**config.mk**
```make
export PLATFORM = asap7
export DESIGN_NAME = bmult28x28_bitheap_compressor
export DESIGN_NICKNAME = d
export VERILOG_FILES = /design/src/rtl/bmult28x28_pkg.sv /design/src/rtl/bitheap_fa.sv /design/src/rtl/bmult28x28_bitheap_compressor.sv
export SDC_FILE = /design/constraint.sdc
export NUM_CORES = 1
export LEC_CHECK = 0
export ABC_AREA = 1
export BUFFER_PORTS_ARGS = -buffer_cell BUFx2_ASAP7_75t_R
export CAP_MARGIN = 5
export CORE_MARGIN = 2
export CORE_UTILIZATION = 40
export CORNER = TC
export CTS_CLUSTER_DIAMETER = 40
export CTS_CLUSTER_SIZE = 14
export DETAILED_ROUTE_END_ITERATION = 6
export PLACE_DENSITY = 0.76
export SYNTH_ARGS = -nofsm -noshare
export SYNTH_HDL_FRONTEND = slang
export SYNTH_SLANG_ARGS = --single-unit
export TNS_END_PERCENT = 5
```
**constraint.sdc**
```tcl
# times in ps, capacitances in fF
create_clock -name clk -period 880 [get_ports clk]
set_input_delay 176 -clock clk [delete_from_list [all_inputs] [get_ports clk]]
set_output_delay 176 -clock clk [all_outputs]
set_load 10 [all_outputs]
```
**src/rtl/bmult28x28_pkg.sv**
```systemverilog
// bmult28x28_pkg: shared column heights and bit-heap types for the 28x28 multiplier heap compressor
package bmult28x28_pkg;
  localparam int NUM_COLS = 56;
  localparam int OUT_W = 57;
  localparam int MAX_H = 15;
  localparam int NUM_STAGES = 6;
  localparam int COL_HEIGHT [0:NUM_COLS-1] = '{
    2, 1, 3, 2, 4, 3, 5, 4, 6, 5, 7, 6, 8, 7, 9, 8,
    10, 9, 11, 10, 12, 11, 13, 12, 14, 13, 15, 14, 15, 14, 13, 13,
    12, 12, 11, 11, 10, 10, 9, 9, 8, 8, 7, 7, 6, 6, 5, 5,
    4, 4, 3, 3, 2, 2, 1, 1
  };
  // Row count entering each 3:2 stage; each stage maps n rows to 2*(n/3)+n%3.
  localparam int STAGE_ROWS [0:NUM_STAGES] = '{15, 10, 7, 5, 4, 3, 2};
  typedef logic [MAX_H-1:0] heap_col_t;
  typedef logic [OUT_W-1:0] heap_row_t;
endpackage

```
**src/rtl/bitheap_fa.sv**
```systemverilog
// bitheap_fa: full adder (3:2 counter) used throughout the reduction tree
module bitheap_fa (
  input  logic a,
  input  logic b,
  input  logic cin,
  output logic s,
  output logic cout
);
  assign s = a ^ b ^ cin;
  assign cout = (a & b) | (cin & (a ^ b));
endmodule

```
**src/rtl/bmult28x28_bitheap_compressor.sv**
```systemverilog
// bmult28x28_bitheap_compressor: reduces the 56-column bit heap to a 57-bit sum, registered once
module bmult28x28_bitheap_compressor
  import bmult28x28_pkg::*;
(
  input  logic                      clk,
  input  logic                      rst,
  input  logic [COL_HEIGHT[0]-1:0]  in_col0,
  input  logic [COL_HEIGHT[1]-1:0]  in_col1,
  input  logic [COL_HEIGHT[2]-1:0]  in_col2,
  input  logic [COL_HEIGHT[3]-1:0]  in_col3,
  input  logic [COL_HEIGHT[4]-1:0]  in_col4,
  input  logic [COL_HEIGHT[5]-1:0]  in_col5,
  input  logic [COL_HEIGHT[6]-1:0]  in_col6,
  input  logic [COL_HEIGHT[7]-1:0]  in_col7,
  input  logic [COL_HEIGHT[8]-1:0]  in_col8,
  input  logic [COL_HEIGHT[9]-1:0]  in_col9,
  input  logic [COL_HEIGHT[10]-1:0] in_col10,
  input  logic [COL_HEIGHT[11]-1:0] in_col11,
  input  logic [COL_HEIGHT[12]-1:0] in_col12,
  input  logic [COL_HEIGHT[13]-1:0] in_col13,
  input  logic [COL_HEIGHT[14]-1:0] in_col14,
  input  logic [COL_HEIGHT[15]-1:0] in_col15,
  input  logic [COL_HEIGHT[16]-1:0] in_col16,
  input  logic [COL_HEIGHT[17]-1:0] in_col17,
  input  logic [COL_HEIGHT[18]-1:0] in_col18,
  input  logic [COL_HEIGHT[19]-1:0] in_col19,
  input  logic [COL_HEIGHT[20]-1:0] in_col20,
  input  logic [COL_HEIGHT[21]-1:0] in_col21,
  input  logic [COL_HEIGHT[22]-1:0] in_col22,
  input  logic [COL_HEIGHT[23]-1:0] in_col23,
  input  logic [COL_HEIGHT[24]-1:0] in_col24,
  input  logic [COL_HEIGHT[25]-1:0] in_col25,
  input  logic [COL_HEIGHT[26]-1:0] in_col26,
  input  logic [COL_HEIGHT[27]-1:0] in_col27,
  input  logic [COL_HEIGHT[28]-1:0] in_col28,
  input  logic [COL_HEIGHT[29]-1:0] in_col29,
  input  logic [COL_HEIGHT[30]-1:0] in_col30,
  input  logic [COL_HEIGHT[31]-1:0] in_col31,
  input  logic [COL_HEIGHT[32]-1:0] in_col32,
  input  logic [COL_HEIGHT[33]-1:0] in_col33,
  input  logic [COL_HEIGHT[34]-1:0] in_col34,
  input  logic [COL_HEIGHT[35]-1:0] in_col35,
  input  logic [COL_HEIGHT[36]-1:0] in_col36,
  input  logic [COL_HEIGHT[37]-1:0] in_col37,
  input  logic [COL_HEIGHT[38]-1:0] in_col38,
  input  logic [COL_HEIGHT[39]-1:0] in_col39,
  input  logic [COL_HEIGHT[40]-1:0] in_col40,
  input  logic [COL_HEIGHT[41]-1:0] in_col41,
  input  logic [COL_HEIGHT[42]-1:0] in_col42,
  input  logic [COL_HEIGHT[43]-1:0] in_col43,
  input  logic [COL_HEIGHT[44]-1:0] in_col44,
  input  logic [COL_HEIGHT[45]-1:0] in_col45,
  input  logic [COL_HEIGHT[46]-1:0] in_col46,
  input  logic [COL_HEIGHT[47]-1:0] in_col47,
  input  logic [COL_HEIGHT[48]-1:0] in_col48,
  input  logic [COL_HEIGHT[49]-1:0] in_col49,
  input  logic [COL_HEIGHT[50]-1:0] in_col50,
  input  logic [COL_HEIGHT[51]-1:0] in_col51,
  input  logic [COL_HEIGHT[52]-1:0] in_col52,
  input  logic [COL_HEIGHT[53]-1:0] in_col53,
  input  logic [COL_HEIGHT[54]-1:0] in_col54,
  input  logic [COL_HEIGHT[55]-1:0] in_col55,
  output logic [OUT_W-1:0]          comp_out
);
  heap_col_t col [NUM_COLS];
  heap_row_t rows0 [MAX_H];
  heap_row_t sum_d;
  assign col[0]  = heap_col_t'(in_col0);
  assign col[1]  = heap_col_t'(in_col1);
  assign col[2]  = heap_col_t'(in_col2);
  assign col[3]  = heap_col_t'(in_col3);
  assign col[4]  = heap_col_t'(in_col4);
  assign col[5]  = heap_col_t'(in_col5);
  assign col[6]  = heap_col_t'(in_col6);
  assign col[7]  = heap_col_t'(in_col7);
  assign col[8]  = heap_col_t'(in_col8);
  assign col[9]  = heap_col_t'(in_col9);
  assign col[10] = heap_col_t'(in_col10);
  assign col[11] = heap_col_t'(in_col11);
  assign col[12] = heap_col_t'(in_col12);
  assign col[13] = heap_col_t'(in_col13);
  assign col[14] = heap_col_t'(in_col14);
  assign col[15] = heap_col_t'(in_col15);
  assign col[16] = heap_col_t'(in_col16);
  assign col[17] = heap_col_t'(in_col17);
  assign col[18] = heap_col_t'(in_col18);
  assign col[19] = heap_col_t'(in_col19);
  assign col[20] = heap_col_t'(in_col20);
  assign col[21] = heap_col_t'(in_col21);
  assign col[22] = heap_col_t'(in_col22);
  assign col[23] = heap_col_t'(in_col23);
  assign col[24] = heap_col_t'(in_col24);
  assign col[25] = heap_col_t'(in_col25);
  assign col[26] = heap_col_t'(in_col26);
  assign col[27] = heap_col_t'(in_col27);
  assign col[28] = heap_col_t'(in_col28);
  assign col[29] = heap_col_t'(in_col29);
  assign col[30] = heap_col_t'(in_col30);
  assign col[31] = heap_col_t'(in_col31);
  assign col[32] = heap_col_t'(in_col32);
  assign col[33] = heap_col_t'(in_col33);
  assign col[34] = heap_col_t'(in_col34);
  assign col[35] = heap_col_t'(in_col35);
  assign col[36] = heap_col_t'(in_col36);
  assign col[37] = heap_col_t'(in_col37);
  assign col[38] = heap_col_t'(in_col38);
  assign col[39] = heap_col_t'(in_col39);
  assign col[40] = heap_col_t'(in_col40);
  assign col[41] = heap_col_t'(in_col41);
  assign col[42] = heap_col_t'(in_col42);
  assign col[43] = heap_col_t'(in_col43);
  assign col[44] = heap_col_t'(in_col44);
  assign col[45] = heap_col_t'(in_col45);
  assign col[46] = heap_col_t'(in_col46);
  assign col[47] = heap_col_t'(in_col47);
  assign col[48] = heap_col_t'(in_col48);
  assign col[49] = heap_col_t'(in_col49);
  assign col[50] = heap_col_t'(in_col50);
  assign col[51] = heap_col_t'(in_col51);
  assign col[52] = heap_col_t'(in_col52);
  assign col[53] = heap_col_t'(in_col53);
  assign col[54] = heap_col_t'(in_col54);
  assign col[55] = heap_col_t'(in_col55);
  // Row r holds bit r of every column; columns shorter than r contribute zeros.
  always_comb
    for (int r = 0; r < MAX_H; r++) begin
      rows0[r] = '0;
      for (int c = 0; c < NUM_COLS; c++) rows0[r][c] = col[c][r];
    end
  for (genvar s = 0; s < NUM_STAGES; s++) begin : g_stage
    localparam int N = STAGE_ROWS[s];
    localparam int G = N / 3;
    heap_row_t src [MAX_H];
    heap_row_t nxt [MAX_H];
    if (s == 0) begin : g_first
      assign src = rows0;
    end else begin : g_chain
      assign src = g_stage[s-1].nxt;
    end
    for (genvar g = 0; g < G; g++) begin : g_csa
      for (genvar i = 0; i < OUT_W - 1; i++) begin : g_bit
        bitheap_fa u_fa (
          .a   (src[3*g][i]),
          .b   (src[3*g+1][i]),
          .cin (src[3*g+2][i]),
          .s   (nxt[2*g][i]),
          .cout(nxt[2*g+1][i+1])
        );
      end
      // The full sum fits in OUT_W bits, so the carry out of the top bit is always zero.
      assign nxt[2*g][OUT_W-1] = src[3*g][OUT_W-1] ^ src[3*g+1][OUT_W-1] ^ src[3*g+2][OUT_W-1];
      assign nxt[2*g+1][0] = 1'b0;
    end
    for (genvar r = 3 * G; r < N; r++) begin : g_pass
      assign nxt[2*G+r-3*G] = src[r];
    end
    for (genvar r = STAGE_ROWS[s+1]; r < MAX_H; r++) begin : g_zero
      assign nxt[r] = '0;
    end
  end
  assign sum_d = g_stage[NUM_STAGES-1].nxt[0] + g_stage[NUM_STAGES-1].nxt[1];
  always_ff @(posedge clk) comp_out <= rst ? '0 : sum_d;
endmodule

```
### Word level (Yosys, flattened, before mapping)

Index checks and enable logic that the tools add are counted.

| storage, ports and cells | value |
|---|---|
| register bits after elaboration | 57 |
| input bits | 437 |
| logic and storage cells | 1932 |
| output and inout port bits | 57 |

| operators by class | value |
|---|---|
| add/subtract/negate cells | 1 |
| bitwise gates (word level) | 1930 |

Operator list:

| kind | count |
|---|---|
| $xor 1x1->1 | 803 |
| $and 1x1->1 | 801 |
| $or 1x1->1 | 326 |
| $add 57x57->57 | 1 |

### Logic depth before layout (Yosys ltp)

| depth | value |
|---|---|
| depth after elaboration | 19 |
| gate-level depth with buffers | 27 |
| mapped depth without buffers | 27 |

### Hierarchy

Synthesis repeated with hierarchy kept, for this count alone.

| unflattened totals | value |
|---|---|
| cell total of the unflattened synthesis | 3314 |
| area, all modules | 379.999 um2 |

By module, submodules not included:

| module | cells an instance | instances | area each (um2) | seq. area each (um2) |
|---|---|---|---|---|
| bitheap_fa | 3 | 728 | 0.350 | 0.000 |
| bmult28x28_bitheap_compressor | 1130 | 1 | 125.257 | 16.621 |

### Worst setup path after synthesis

No wires, ideal clock.

| timing path | value |
|---|---|
| path type | in2reg |
| from | input in_col30[0] (netlist name) |
| to | register comp_out[51] |
| data arrival time | 820.2 ps |
| stages | 19 |
| setup time | 20.5 ps |
| setup slack | 39.4 ps |
| path buffers | 0 |
| data required time | 859.5 ps |
| path through | FAx1 -> FAx1 -> FAx1 -> INVx1 -> FAx1 -> INVx1 -> FAx1 -> INVx1 -> FAx1 -> XOR2x2 -> AND2x2 -> AND3x1 -> AND3x1 -> AND3x1 -> NAND2x2 -> NAND2x2 -> AOI21x1 -> AND2x2 -> NOR2x2 |

| between the ends | value |
|---|---|
| word-level cells in the longest chain between the ends | 17 |
| elaborated cells on any way between the ends | 91 |
| those cells by class | add/sub: 1; bitwise: 90 |

Ends and longest elaborated chain:

| what | RTL line | RTL |
|---|---|---|
| from (decl) | bmult28x28_bitheap_compressor.sv:37 | `input logic [COL_HEIGHT[30]-1:0] in_col30,` |
| $xor 1x1->1 | bitheap_fa.sv:9, bitheap_fa.sv:10 |  |
| $and 1x1->1 | bitheap_fa.sv:10 | `assign cout = (a & b) \| (cin & (a ^ b));` |
| $or 1x1->1 | bitheap_fa.sv:10 |  |
| $xor 1x1->1 | bitheap_fa.sv:9, bitheap_fa.sv:10 |  |
| $and 1x1->1 | bitheap_fa.sv:10 |  |
| $or 1x1->1 | bitheap_fa.sv:10 |  |
| $xor 1x1->1 | bitheap_fa.sv:9, bitheap_fa.sv:10 |  |
| $and 1x1->1 | bitheap_fa.sv:10 |  |
| $or 1x1->1 | bitheap_fa.sv:10 |  |
| $xor 1x1->1 | bitheap_fa.sv:9, bitheap_fa.sv:10 |  |
| $and 1x1->1 | bitheap_fa.sv:10 |  |
| $or 1x1->1 | bitheap_fa.sv:10 |  |
| $xor 1x1->1 | bitheap_fa.sv:9, bitheap_fa.sv:10 |  |
| $and 1x1->1 | bitheap_fa.sv:10 |  |
| $or 1x1->1 | bitheap_fa.sv:10 |  |
| $xor 1x1->1 or $and 1x1->1 (tied branches) | - |  |
| $add 57x57->57 (*) | bmult28x28_bitheap_compressor.sv:161 | `assign sum_d = g_stage[NUM_STAGES-1].nxt[0] + g_stage[NUM_STAGES-1].nxt[1];` |
| to (signal assigned) | bmult28x28_bitheap_compressor.sv:162 | `always_ff @(posedge clk) comp_out <= rst ? '0 : sum_d;` |
| to (decl) | bmult28x28_bitheap_compressor.sv:63 | `output logic [OUT_W-1:0] comp_out` |

Every way passes the cells marked *; elsewhere a longest branch is shown, timed or not.
A chain may end at the register's enable or synchronous reset.

### Worst setup path after layout

| timing path | value |
|---|---|
| from | input in_col29[1] (netlist name) |
| to | register comp_out[43] |

| between the ends | value |
|---|---|
| word-level cells in the longest chain between the ends | 17 |
| elaborated cells on any way between the ends | 94 |
| those cells by class | add/sub: 1; bitwise: 93 |

Ends and longest elaborated chain:

| what | RTL line | RTL |
|---|---|---|
| from (decl) | bmult28x28_bitheap_compressor.sv:36 | `input logic [COL_HEIGHT[29]-1:0] in_col29,` |
| $xor 1x1->1 | bitheap_fa.sv:9, bitheap_fa.sv:10 |  |
| $and 1x1->1 | bitheap_fa.sv:10 |  |
| $or 1x1->1 | bitheap_fa.sv:10 |  |
| $xor 1x1->1 | bitheap_fa.sv:9, bitheap_fa.sv:10 |  |
| $and 1x1->1 | bitheap_fa.sv:10 |  |
| $or 1x1->1 | bitheap_fa.sv:10 |  |
| $xor 1x1->1 | bitheap_fa.sv:9, bitheap_fa.sv:10 |  |
| $and 1x1->1 | bitheap_fa.sv:10 |  |
| $or 1x1->1 | bitheap_fa.sv:10 |  |
| $xor 1x1->1 | bitheap_fa.sv:9, bitheap_fa.sv:10 |  |
| $and 1x1->1 | bitheap_fa.sv:10 |  |
| $or 1x1->1 | bitheap_fa.sv:10 |  |
| $xor 1x1->1 | bitheap_fa.sv:9, bitheap_fa.sv:10 |  |
| $and 1x1->1 | bitheap_fa.sv:10 |  |
| $or 1x1->1 | bitheap_fa.sv:10 |  |
| $xor 1x1->1 or $and 1x1->1 (tied branches) | - |  |
| $add 57x57->57 (*) | bmult28x28_bitheap_compressor.sv:161 |  |

Marks and branches as above.

==> summary.md <==
| Metric | Value |
|---|---|
| Die width | 26.54 µm |
| CP Capture Type | register |
| Commonest non-fill, non-tap cell in the layout | INVx1 |
| Die height | 26.54 µm |
| Initial core utilization | 40.87% |
| Clock Path Buffers | 2 |
| Register area | 16.62 µm² |
| Largest registers | comp_out x57 |
| Critical Path RT | 919 ps |
| Post-DRT Antenna Nets | 0 |
| Row count | 82 |
| Post-CTS Setup Inserts | 0 |
| Nets | 3153 |
| Largest net degree at the start of global routing | 27 |
| Final min period | 842.8 ps |
| Top cells by area, synth | FAx1, INVx1, XOR2x2 |
| Mapped Nets | 2625 |
| H-tree level count | 3 |
| RSZ-0062 raised after global routing | no |
| DR vias/cell | 5.972 |
| GRT Util Overall | 8.774% |
| Place WS | -31.28 ps |
| # IOs | 494 |
| Root buffer cell | BUFx8 |
| CP Launch Type | input port |
| Crit path max fanout | 4 |
| DRC | 0 |
| Share of layout cells above drive strength 1 | 37.94% |
| Most frequent cells in the layout | INVx1, BUFx2, FAx1 |
| HPWL Detailed | 4957 µm |
| DR pass1 iterations | 4 |
| Maxcap violations | 0 |
| CTS Hold Buffers Added | 0 |
| WS Path Type | in -> reg |
| Cts bufs inserted | 9 |
| Adder-cell share of the synthesized area | 33.44% |
| Filler cells | 2580 |
| Final setup fails | 0 |
| Most frequent CP cell | FAx1 |
| Critical path, cell by cell | BUFx2 -> FAx1 -> BUFx3 -> FAx1 -> FAx1 -> INVx1 -> FAx1 -> INVx1 -> FAx1 -> INVx1 -> FAx1 -> XOR2x2 -> AND2x2 -> AND3x1 -> AND3x1 -> AND3x1 -> NAND2x2 -> NAND2x2 -> AOI21x1 -> AND2x2 -> NOR2x2 |
| Wire per inst | 1.986 µm |
| Cell variety after synth | 30 |
| FF+latch count, synth | 57 |
| Wire length of the first global-routing pass | 8085 µm |
| Worst EP arrival | 882 ps |
| Outcome | finished, final reports clean |
| Tcrit/Tclk final | 95.78% |
| Slowest stage cell, crit path | FAx1 |
| CTS resizes | 0 |
| PnR worst setup slack | 37.16 ps |
| Yosys Warn Count | 1 |
| Max reg flops | 57 |
| Main combinational cell family by area after synthesis | adder cells |
| Endpoints failing hold | 0 |
| Iteration-0 DRC count of the detailed router | 250 |
| Worst-Margin Slew | 230.6 ps |
| Xor-xnor portion of the synthesized cell area | 12.32% |
| TNS Setup | 0 ps |
| Routed wire length | 5069 µm |
| Leading area contributor after synthesis | FAx1 |
| Post-synth top area share | 33.44% |
| Clock Pin Slew Worst Setup and Hold Paths | 14 ps |
| Synth Instances | 1855 |
| Diodes inserted | 0 |
| I/O Buffers | 493 |
| Achievable Freq | 1.186 GHz |
| GPL Wtd Cong | 0.6102 |
| Area grow syn2layout | 22.61% |
| Max stage delay on crit path | 69 ps |
| Vias in the first global route | 16560 |
| Fin util | 50.11% |
| Area of the multi-input gates | 159.7 µm² |
| Die area | 704.5 µm² |
| Post-Syn Area | 203.3 µm² |
| CORE AREA | 497.4 µm² |
| Largest register by flop count | comp_out |
| Slew headroom | 27.93% |
| Routed via count | 15240 |
| Hold Crit Class | in -> reg |
| Remaining Overflow, GRT | 0 |
| Final slew viol count | 0 |
| Sink Count | 57 |
| Fin Hold WS | 150.4 ps |
| Avg Inst Size Synth | 0.1096 µm² |
| CTS tree | done |
| Simple-Gate Fraction of Synth Area | 19.92% |
| Compound-Gate Fraction of Synth Area | 12.87% |
| Seq/Total Area, Yosys | 8.176% |
worst max-delay path, delay by kind of cell:
| family | cells | cell delay [ps] |
|---|---|---|
| simple gates | 8 | 187 |
| compound gates | 1 | 17 |
| fa+ha+maj | 6 | 340 |
| xor+xnor | 1 | 51 |
| buf+inv | 5 | 108 |
path summary, 6_finish.rpt:
kind | start | cells past startpoint | endpoint | slack, ps
setup / recovery | in_col29[1] | 21 | comp_out[43] | 37
hold / removal | in_col0[0] | 2 | comp_out[0] | 150
cells by family after synthesis:
family / Yosys count
compound gates: 257
buf+inv: 610
fa+ha+maj: 333
xor+xnor: 155
simple gates: 443
flops: 57
stage by stage:
step	std cells	cell area, µm²
3_3_place_gp	2536	246.2
3_5_place_dp	2536	246.2
5_1_grt	2552	249.2
4_1_cts	2552	249.2
6_report	2552	249.2
2_1_floorplan	1855	203.3
routing by layer:
| layer | GRT usage, % | routed length (µm) | vias to the layer above | share of wire (%) |
|---|---|---|---|---|
| M7 | 0 | 0 | - | 0 |
| M6 | 0 | 0 | 2 | 0 |
| M5 | 4.771 | 506 | 2 | 10 |
| M4 | 4.480 | 626 | 339 | 12 |
| M3 | 17.76 | 2405 | 942 | 47 |
| M2 | 16.13 | 1530 | 8253 | 30 |
| M1 | - | - | 5703 | - |
layout make-up:
type,count,area share [%]
Clock buffer,15,1.205
Clock inverter,1,0.02925
Inverter,604,10.64
Multi-Input combinational cell,1188,64.07
Sequential cell,57,6.669
Tap cell,164,1.919
Timing Repair Buffer,523,15.47
cells in the mapped netlist:
library cell  count
BUFx4             1
XNOR2x1           5
AO21x1          123
FAx1            333
OR2x2            13
NAND2x1          56
NOR2x2            8
DFFHQNx1         57
XNOR2x2          18
XOR2x1            8
XOR2x2          124
AOI221x1          1
NAND3x1           9
AND2x2          154
INVx1           597
AO221x1           2
AND4x1            1
AOI21x1          56
AO21x2            2
AOI211x1          2
NAND2x2           9
OA211x2           1
AND3x1           73
NOR2x1          106
BUFx2             5
OAI21x1          39
OR3x1            13
INVx2             7
OA21x2           31
NOR3x1            1
Power is not shown: default switching activity piles up to over one toggle a cycle in this logic, so the estimate is an artifact.
